===== src/rtl/instr_fetch.sv =====
// instr_fetch: single-issue instruction fetch from a one-cycle synchronous ROM
// with stall hold, jump redirect and out-of-range error trapping.
module instr_fetch #(
   parameter logic [31:0] BOOT_ADDR      = 32'h0000_0000,
   parameter int          MEM_SIZE_WORDS = 2**12
) (
   input  logic        clk_i,
   input  logic        rstn_i,
   output logic [31:0] rom_addr_o,
   input  logic [31:0] rom_rdata_i,
   input  logic        stall_i,
   input  logic        jmp_i,
   input  logic [31:0] jmp_addr_i,
   output logic [31:0] instr_o,
   output logic [31:0] instr_addr_o,
   output logic        instr_valid_o,
   output logic        instr_err_o
);
   localparam logic [32:0] LIMIT = 33'(MEM_SIZE_WORDS) << 2;
   localparam logic [31:0] NOP   = 32'h0000_0013;
   typedef enum logic [1:0] {BOOT, RUN, ERR} state_t;
   state_t      state_q, state_d;
   logic [31:0] iaddr_q;
   logic        unused_jmp_lsb;
   assign unused_jmp_lsb = ^jmp_addr_i[1:0];
   always_ff @(posedge clk_i or negedge rstn_i)
      if (!rstn_i) begin
         state_q <= BOOT;
         iaddr_q <= BOOT_ADDR;
      end else begin
         state_q <= state_d;
         iaddr_q <= rom_addr_o;
      end
   // Range is judged on the 33-bit address so a full 4 GiB ROM never traps.
   always_comb
      state_d = (state_q == ERR && !jmp_i) ? ERR : ({1'b0, rom_addr_o} >= LIMIT) ? ERR : RUN;
   always_comb begin
      rom_addr_o    = state_q == BOOT ? BOOT_ADDR :
                      jmp_i ? {jmp_addr_i[31:2], 2'b00} :
                      (state_q == ERR || stall_i) ? iaddr_q : iaddr_q + 32'd4;
      instr_valid_o = state_q == RUN && !jmp_i;
      instr_o       = instr_valid_o ? rom_rdata_i : NOP;
      instr_err_o   = state_q == ERR;
   end
   assign instr_addr_o = iaddr_q;
endmodule


===== config.mk =====
export PLATFORM = asap7
export DESIGN_NAME = instr_fetch
export DESIGN_NICKNAME = d
export VERILOG_FILES = /design/src/rtl/instr_fetch.sv
export SDC_FILE = /design/constraint.sdc
export NUM_CORES = 1
export LEC_CHECK = 0
export BUFFER_PORTS_ARGS = -buffer_cell BUFx2_ASAP7_75t_R
export CAP_MARGIN = 10
export CORE_MARGIN = 2.5
export CORE_UTILIZATION = 47
export CORNER = BC
export DETAILED_ROUTE_END_ITERATION = 6
export PLACE_DENSITY = 0.82
export SLEW_MARGIN = 20
export SYNTH_ARGS = -nofsm -noshare
export SYNTH_HDL_FRONTEND = slang
export SYNTH_SLANG_ARGS = --single-unit

===== constraint.sdc =====
# times in ps, capacitances in fF
create_clock -name clk_i -period 350 [get_ports clk_i]
set_input_delay 70 -clock clk_i [delete_from_list [all_inputs] [get_ports clk_i]]
set_output_delay 70 -clock clk_i [all_outputs]
set_load 0.5 [all_outputs]

==> key figures, run 1 <==
STA
  • Worst Skew: 3.53 ps
  • Slack of the critical path: -0.808 ps
  • Final Max Tran Viols: 0
  • Min Hold Slack: 42.4 ps
  • Setup Viol. Count Final: 1
  • Final min period: 351 ps
  • Rel. slew slack: 63.7%
  • RSZ-0062 raised after global routing: yes
  • Max frequency: 2850 MHz
  • Final Hold Viols: 0
  • Worst-margin pin slew: 116 ps
  • Final Cycle Share: 100%

Critical path
  • CP endpoint kind: output pin
  • WP data arrival: 281 ps
  • WS Path Type: reg2out
  • CP max FO: 5
  • CP Launch Type: flop
  • Worst path required time: 280 ps

Placed design
  • Placer Congestion: 0.565
  • Placed Area: 54.3 um2
  • Port Buffers: 163
  • Dpl ws: 19.9 ps
  • DP HPWL: 1.14 mm

Cells and area
  • Finished Cell Area: 57.6 um2
  • Area Growth Syn to Fin: 47.3%
  • Filler Cell Count: 459
  • Fin nets: 619
  • Layout cell share with drive strength beyond 1: 59.5%
  • Diode count: 0

Drt
  • Antenna-violating nets left: 0
  • Detailed Routing Iterations Pass 1: 4
  • WL final: 1.40 mm
  • 1st-iter DRT viols: 74
  • Routed wire length per instance: 2.27 um
  • M4 Wirelength: 278 um
  • DRC errors left: 0
  • Vias: 3,902
  • M2 Wirelength: 475 um
  • WL M3: 566 um
  • Vias per inst: 6.32

Yosys
  • Syn Area/Cell: 0.122 um2
  • Top cell type by total area after synthesis: DFFASRHQNx1
  • Top post-synthesis cells by area: DFFASRHQNx1 (33%), AND2x2 (13%), INVx1 (5.7%)
  • Synth top area share: 33.0%
  • Post-synth ARST share: 100%
  • Register area share after synthesis: 33.0%
  • Mapped Area: 39.1 um2
  • Post-synth top cells: AND2x2 (58), INVx1 (51), DFFASRHQNx1 (34), AO21x1 (23), OR3x1 (23)
  • Yosys warnings: 1
  • Most common cell in the netlist: AND2x2
  • Ys flop type: DFFASRHQNx1
  • Synth Instances: 321
  • Netlist cell types: 34
  • Number of synthesized register bits: 34

Run status
  • Status: complete, but fails checks
  • Violated checks: setup timing

Clock network
  • CTS tree: built
  • Root Buffer: BUFx2
  • Clock Pin Slew Worst Setup and Hold Paths: 24 ps
  • CTS max path bufs: 2
  • H-tree lvl count: 2
  • CTS sink cnt: 34
  • Cts bufs inserted: 5
  • Clock latency at the later pin of the worst-skew pair: 39 ps

Floorplanning
  • Die area: 199 um2
  • Ports: 166
  • Die Width: 14.1 um
  • Chip height: 14.1 um
  • Core Area: 80.8 um2
  • # rows: 33
  • Starting Density: 48.4%

Flow run
  • Max-cap violations: 0

GRT
  • GR Overflow Total: 0
  • Largest net degree at the start of global routing: 38
  • Number of global-route vias before repair: 3,644
  • Total GRT Usage: 7.92%
  • First-pass GRT wire length: 1.99 mm

Power
  • Power density cells: 6240 nW/um2
  • Leakage power: 34.3 nW
  • Maximum VDD drop: 2200 uV

Worst hold path
  • Worst Hold Class: reg2reg
-- layer usage --
metal,up-vias,part of all wire (%),GRT usage (%)
M5,0,5.5,2.60
M6,0,0,0
M2,1996,34,15.7
M1,1479,-,-
M4,65,20,6.84
M3,362,40,14.1
M7,-,0,0
-- sequential cells by signal (all words and copies together) (netlist names) --
signal and count:
instr_addr_o 32, state_q 2
-- what timing repair did --
item                       CTS  global route
setup buffers               12            18
resized for setup            4             7
pin swaps                    3            10
setup endpoints to repair   10             7
hold buffers                 0             0
-- logic make-up after synthesis --
group                  after synthesis  synth area share [%]
AO/OA/AOI/OAI                       61                  18.2
XOR/XNOR                            10                  4.10
buffers and inverters               70                  9.66
flip-flops                          34                  33.0
other                                1                 0.112
AND/OR/NAND/NOR                    145                  34.9
-- through the flow --
step	cells	utilization, %	TNS, ps	power [mW]
after floorplan	354	-	0	0.214
after global placement	580	67.1	0	0.271
after detailed placement	580	67.1	0	0.273
after CTS	599	69.1	-6.81	0.352
after global routing	617	71.2	-22.0	0.372
final	617	71.2	-0.808	0.360
-- critical path, stage by stage, from the launching register on --
cell         delay, ps
DFFASRHQNx1         47
OR5x1               38
OR3x2               31
OR4x1               34
BUFx3               20
OA21x2              17
AO22x2              18
NAND2x1             10
INVx1               10
BUFx3               14
-- final timing paths --
check,startpoint,end,slack [ps],depth (start not counted)
worst max-delay path,instr_addr_o[10]$_DFF_PN0_,rom_addr_o[30],-0.8,9
worst min-delay path,instr_addr_o[0]$_DFF_PN0_,instr_addr_o[0]$_DFF_PN0_,42,1
worst max register to register,instr_addr_o[10]$_DFF_PN0_,state_q[0]$_DFF_PN0_,41,9
worst min register to register,instr_addr_o[0]$_DFF_PN0_,instr_addr_o[0]$_DFF_PN0_,42,1
max in group asynchronous,rstn_i,instr_addr_o[20]$_DFF_PN0_,277,1
min in group asynchronous,rstn_i,instr_addr_o[10]$_DFF_PN0_,45,1
-- cell usage in the layout (no fill, tap or decap), types with 5 or more instances in the layout --
master	instances
NAND2x1	16
OR3x1	20
NOR2x1	8
OA211x2	5
AND2x2	58
BUFx3	47
XNOR2x2	10
OAI21x1	5
AOI21x1	5
OA31x2	6
AO21x1	22
INVx1	50
BUFx2	167
TIEHIx1	34
OA21x2	10
OR2x2	12
DFFASRHQNx1	34
OR4x1	6
-- final cells by class --
type,instances,area (um2),share of cell area (%)
clock buffer,7,0.510,0.886
inverter,51,2.25,3.90
multi-input combinational,216,22.5,39.0
sequential,34,12.9,22.4
tap,66,1.92,3.34
tie,34,1.49,2.58
timing repair buffer,209,16.1,27.9
-- power breakdown --
group	switching, mW	internal [mW]	leakage [nW]
registers	0.00967	0.126	3.95
clock network	0.0500	0.0266	0.304
logic	0.0631	0.0839	30.0
total	0.123	0.237	34.3
Power figures use the tool's default switching activity.
==> run 2: changes to the inputs <==
==> config.mk (replaced) <==
export PLATFORM = asap7
export DESIGN_NAME = instr_fetch
export DESIGN_NICKNAME = d
export VERILOG_FILES = /design/src/rtl/instr_fetch.sv
export SDC_FILE = /design/constraint.sdc
export NUM_CORES = 1
export LEC_CHECK = 0
export CAP_MARGIN = 10
export CORE_MARGIN = 2.5
export CORE_UTILIZATION = 55
export CORNER = BC
export DETAILED_ROUTE_END_ITERATION = 6
export DONT_BUFFER_PORTS = 1
export PLACE_DENSITY = 0.73
export SLEW_MARGIN = 20
export SYNTH_ARGS = -nofsm -noshare
export SYNTH_HDL_FRONTEND = slang
export SYNTH_SLANG_ARGS = --single-unit
==> key figures, run 2 (synthesis results as in run 1) <==
Critical path
  • Worst R2R Setup Slack: 45 ps
  • WP data arrival: 273 ps
  • CP Launch Type: flop
  • WS Path Type: reg2out
  • End of the worst register-to-register path: state_q[0]$_DFF_PN0_
  • Worst path required time: 280 ps
  • R2R cell count: 9
  • CP endpoint kind: output pin
  • CP max FO: 5
  • RR Startpoint: instr_addr_o[5]$_DFF_PN0_

Drt
  • 1st-iter DRT viols: 72
  • Routed wire length per instance: 2.83 um
  • WL final: 1.22 mm
  • DRC errors left: 0
  • Vias: 3,101
  • Detailed Routing Iterations Pass 1: 4
  • Antenna-violating nets left: 0
  • Vias per inst: 7.21

Cells and area
  • Register area: 12.9 um2
  • Diode count: 0
  • Commonest non-fill, non-tap cells in the layout: AND2x2 (58), INVx1 (51), DFFASRHQNx1 (34), TIEHIx1 (34), BUFx3 (27)
  • Multi-input gate area: 22.5 um2
  • Area Growth Syn to Fin: 12.6%
  • Largest register FFs: 32
  • Layout cell share with drive strength beyond 1: 39.2%
  • Most common cell after layout, fill and taps aside: AND2x2
  • Finished Cell Area: 44.0 um2
  • Fin nets: 437
  • Filler Cell Count: 401

Clock network
  • Clock Pin Slew Worst Setup and Hold Paths: 25 ps
  • H-tree lvl count: 2
  • Post-CTS Hold Buffers: 0
  • Clock latency at the later pin of the worst-skew pair: 40 ps
  • CTS sink cnt: 34
  • Root Buffer: BUFx2
  • CTS max path bufs: 2
  • Cts bufs inserted: 5
  • CTS tree: built

STA
  • Final min period: 343 ps
  • Min Hold Slack: 10.2 ps
  • Final Max Tran Viols: 0
  • Rel. slew slack: 62.0%
  • Max frequency: 2920 MHz
  • Worst-margin pin slew: 122 ps
  • Final Cycle Share: 97.9%
  • Worst Skew: 4.73 ps
  • Setup Viol. Count Final: 0
  • Final Hold Viols: 0
  • TNS Setup: 0 ps

Floorplanning
  • Die Width: 13.4 um
  • Ports: 166
  • Core Area: 67.8 um2
  • Chip height: 13.4 um
  • Die area: 180 um2
  • # rows: 30
  • Starting Density: 57.7%

GRT
  • Largest net degree at the start of global routing: 39
  • First-pass GRT wire length: 1.71 mm
  • Number of global-route vias before repair: 2,840
  • GR Overflow Total: 0
  • Total GRT Usage: 7.69%

Power
  • Maximum VDD drop: 1990 uV
  • Leakage power: 24.2 nW
  • Power density cells: 7560 nW/um2

Placed design
  • Placer Congestion: 0.573
  • DP HPWL: 1.02 mm
  • Port Buffers: 0
  • Placed Area: 41.3 um2

Run status
  • Status: finished, final reports clean

Flow run
  • Max-cap violations: 0

Worst hold path
  • Worst Hold Class: in2async
## run 2: layout make-up
type,instances,share of cell area [%]
inverter,51,5.07
multi-input combinational,216,51.0
sequential,34,29.3
timing repair buffer,27,5.36
clock buffer,7,1.75
tap,60,3.97
tie,34,3.38
clock inverter,1,0.199
## run 2: per-stage QoR
step	total power, mW	util [%]	instances	worst slack, ps
5_1_grt	0.343	64.9	430	-0.339
3_5_place_dp	0.221	61.0	402	27.5
4_1_cts	0.331	63.6	420	-6.09
6_report	0.333	64.9	430	7.43
2_1_floorplan	0.214	-	354	31.7
3_3_place_gp	0.220	61.0	402	28.6
## run 2: report_power, final
group | leakage, nW | switching, mW | total, mW | internal, mW
clock network | 0.663 | 0.0542 | 0.107 | 0.0532
registers | 3.95 | 0.0114 | 0.138 | 0.126
logic | 19.6 | 0.0420 | 0.0880 | 0.0460
total | 24.2 | 0.108 | 0.333 | 0.225
## run 2: how the worst max path moves through the flow
| stage | start | end | depth (start not counted) |
|---|---|---|---|
| finish | instr_addr_o[16]$_DFF_PN0_ | rom_addr_o[27] | 7 |
| floorplan | state_q[1]$_DFF_PN0_ | rom_addr_o[11] | 9 |
| detailed placement | instr_addr_o[2]$_DFF_PN0_ | rom_addr_o[31] | 8 |
| global placement | instr_addr_o[2]$_DFF_PN0_ | rom_addr_o[31] | 8 |
| global route | instr_addr_o[26]$_DFF_PN0_ | rom_addr_o[31] | 8 |
| CTS | instr_addr_o[10]$_DFF_PN0_ | rom_addr_o[31] | 8 |
## run 2: what timing repair did
action	4_1_cts	5_1_grt
pin swaps	0	4
resized for setup	2	3
setup buffers	10	10
setup endpoints to repair	6	3
## run 2: critical path, cell delays in order, from the launching register on
cell and delay, ps:
DFFASRHQNx1 54, OR4x1 37, OR3x1 32, OR4x2 41, OA31x2 21, OR3x1 21, AO21x1 17, INVx1 10
## run 2: routing by layer
metal | routed length (um) | GRT usage [%] | vias to the layer above
M6 | 0 | 0 | 0
M7 | 0 | 0 | -
M4 | 232 | 6.62 | 99
M5 | 123 | 4.23 | 0
M2 | 370 | 13.8 | 1551
M1 | - | - | 1116
M3 | 492 | 13.6 | 335
==> run 3: changes to the inputs <==
--- a/config.mk
+++ b/config.mk
@@ -6,12 +6,14 @@
 export NUM_CORES = 1
 export LEC_CHECK = 0
 export CAP_MARGIN = 10
+export CORE_ASPECT_RATIO = 1.1
 export CORE_MARGIN = 2.5
 export CORE_UTILIZATION = 55
 export CORNER = BC
 export DETAILED_ROUTE_END_ITERATION = 6
 export DONT_BUFFER_PORTS = 1
 export PLACE_DENSITY = 0.73
+export SETUP_SLACK_MARGIN = 50.0
 export SLEW_MARGIN = 20
 export SYNTH_ARGS = -nofsm -noshare
 export SYNTH_HDL_FRONTEND = slang
==> key figures, run 3 (synthesis results as in run 1) <==
Power
  • Maximum VDD drop: 1890 uV
  • NetSw: 0.107 mW
  • Gate power share: 28.0%
  • Design Power: 0.338 mW
  • Power density cells: 7220 nW/um2
  • Switching share of total power: 31.6%
  • Clock share of power: 31.5%
  • Pint: 0.231 mW
  • Leakage power: 28.6 nW
  • Flop pwr share: 40.4%

Placed design
  • Port Buffers: 0
  • Dpl ws: 28.3 ps
  • Placer Congestion: 0.564
  • DP HPWL: 1.01 mm

Clock network
  • CTS tree: built
  • Post-CTS Hold Buffers: 0
  • Clock Pin Slew Worst Setup and Hold Paths: 25 ps
  • Root Buffer: BUFx2
  • Cts bufs inserted: 5
  • H-tree lvl count: 2
  • Clock latency at the later pin of the worst-skew pair: 39 ps
  • CTS sink cnt: 34
  • CTS max path bufs: 2

STA
  • RSZ-0062 raised after global routing: yes
  • Rel. slew slack: 75.8%
  • TNS Setup: 0 ps
  • Slack of the critical path: 9.86 ps
  • Worst-margin pin slew: 77.4 ps
  • Final Max Tran Viols: 0
  • Max frequency: 2940 MHz
  • Final Hold Viols: 0
  • Final min period: 340 ps
  • Final Cycle Share: 97.2%
  • Setup Viol. Count Final: 0
  • Worst Skew: 3.77 ps

Critical path
  • CP endpoint kind: output pin
  • WS Path Type: reg2out
  • R2R cell count: 10
  • RR Startpoint: instr_addr_o[6]$_DFF_PN0_
  • WP data arrival: 270 ps
  • CP Launch Point: instr_addr_o[6]$_DFF_PN0_
  • End of the critical path: rom_addr_o[31]
  • Worst R2R Setup Slack: 34 ps
  • Worst path required time: 280 ps
  • CP Launch Type: flop
  • CP max FO: 5
  • End of the worst register-to-register path: state_q[0]$_DFF_PN0_

Cells and area
  • Fin nets: 462
  • Largest register FFs: 32
  • Diode count: 0
  • Layout cell share with drive strength beyond 1: 43.8%
  • Commonest non-fill, non-tap cells in the layout: AND2x2 (58), INVx1 (49), BUFx3 (47), DFFASRHQNx1 (34), TIEHIx1 (34)
  • Most common cell after layout, fill and taps aside: AND2x2
  • Area Growth Syn to Fin: 19.7%

Drt
  • DRC errors left: 0
  • Antenna-violating nets left: 0
  • Vias: 3,307
  • M4 Wirelength: 287 um
  • WL final: 1.27 mm
  • M2 Wirelength: 383 um
  • Detailed Routing Iterations Pass 1: 4
  • WL M3: 490 um
  • Vias per inst: 7.20
  • Routed wire length per instance: 2.76 um
  • 1st-iter DRT viols: 155

Floorplanning
  • Die Width: 13.0 um
  • Core Area: 69.1 um2
  • Chip height: 13.8 um
  • Ports: 166
  • Starting Density: 56.6%
  • Die area: 180 um2
  • # rows: 32

GRT
  • Total GRT Usage: 7.93%
  • GR Overflow Total: 0
  • Largest net degree at the start of global routing: 39
  • First-pass GRT wire length: 1.78 mm
  • Number of global-route vias before repair: 2,977

Worst hold path
  • Worst Hold Class: in2async

Flow run
  • Max-cap violations: 0

Run status
  • Status: finished, final reports clean
run 3: repair_timing:
action,CTS,global route
setup endpoints to repair,58,56
pin swaps,15,16
resized for setup,8,6
setup buffers,30,15
run 3: power by group through the flow:
stage | registers, mW | logic, mW | clock network [mW]
3_3_place_gp | 0.144 | 0.0766 | 0
5_1_grt | 0.138 | 0.100 | 0.111
6_report | 0.137 | 0.0947 | 0.107
4_1_cts | 0.137 | 0.0921 | 0.107
2_1_floorplan | 0.142 | 0.0721 | 0
3_5_place_dp | 0.144 | 0.0772 | 0
run 3: stage by stage:
step / util [%] / hold WS (ps) / std cells / area (um2)
global route: 67.7 / 6.34 / 459 / 46.8
finish: 67.7 / 10.7 / 459 / 46.8
global placement: 60.1 / 43.3 / 406 / 41.5
detailed placement: 60.1 / 43.5 / 406 / 41.5
floorplan: - / 40.6 / 354 / 40.6
CTS: 65.6 / 9.90 / 444 / 45.3
run 3: how the worst min path moves through the flow:
stage | cells after the start | slack, ps | start | end
final | 0 | 11 | rstn_i | instr_addr_o[28]$_DFF_PN0_
after global routing | 0 | 6 | rstn_i | instr_addr_o[21]$_DFF_PN0_
after CTS | 0 | 10 | rstn_i | instr_addr_o[29]$_DFF_PN0_
after detailed placement | 1 | 44 | instr_addr_o[0]$_DFF_PN0_ | instr_addr_o[0]$_DFF_PN0_
after global placement | 1 | 43 | instr_addr_o[1]$_DFF_PN0_ | instr_addr_o[1]$_DFF_PN0_
after floorplan | 1 | 41 | instr_addr_o[0]$_DFF_PN0_ | instr_addr_o[0]$_DFF_PN0_
run 3: worst max-delay path: stages (launching register included):
cell         delay, ps
DFFASRHQNx1         47
OR5x1               40
OR3x2               32
OR4x2               39
NOR2x1              11
XNOR2x2             25
AO21x1              15
NAND2x1             10
INVx1               10
run 3: routing by layer:
metal  global-route usage, %  share of wire [%]  up-vias
M1                         -                  -     1166
M2                      15.3                 30     1700
M3                      13.2                 39      359
M4                      7.24                 23       82
M5                      4.02                8.4        0
M6                         0                  0        0
M7                         0                  0        -
run 3: area by class of cell:
class                           count  area [um2]
Tie cell                           34        1.49
Sequential cell                    34        12.9
Fill cell                         390        22.3
Multi-Input combinational cell    216        22.5
Inverter                           51        2.26
Tap cell                           64        1.87
Clock buffer                        8       0.846
Timing Repair Buffer               52        4.96
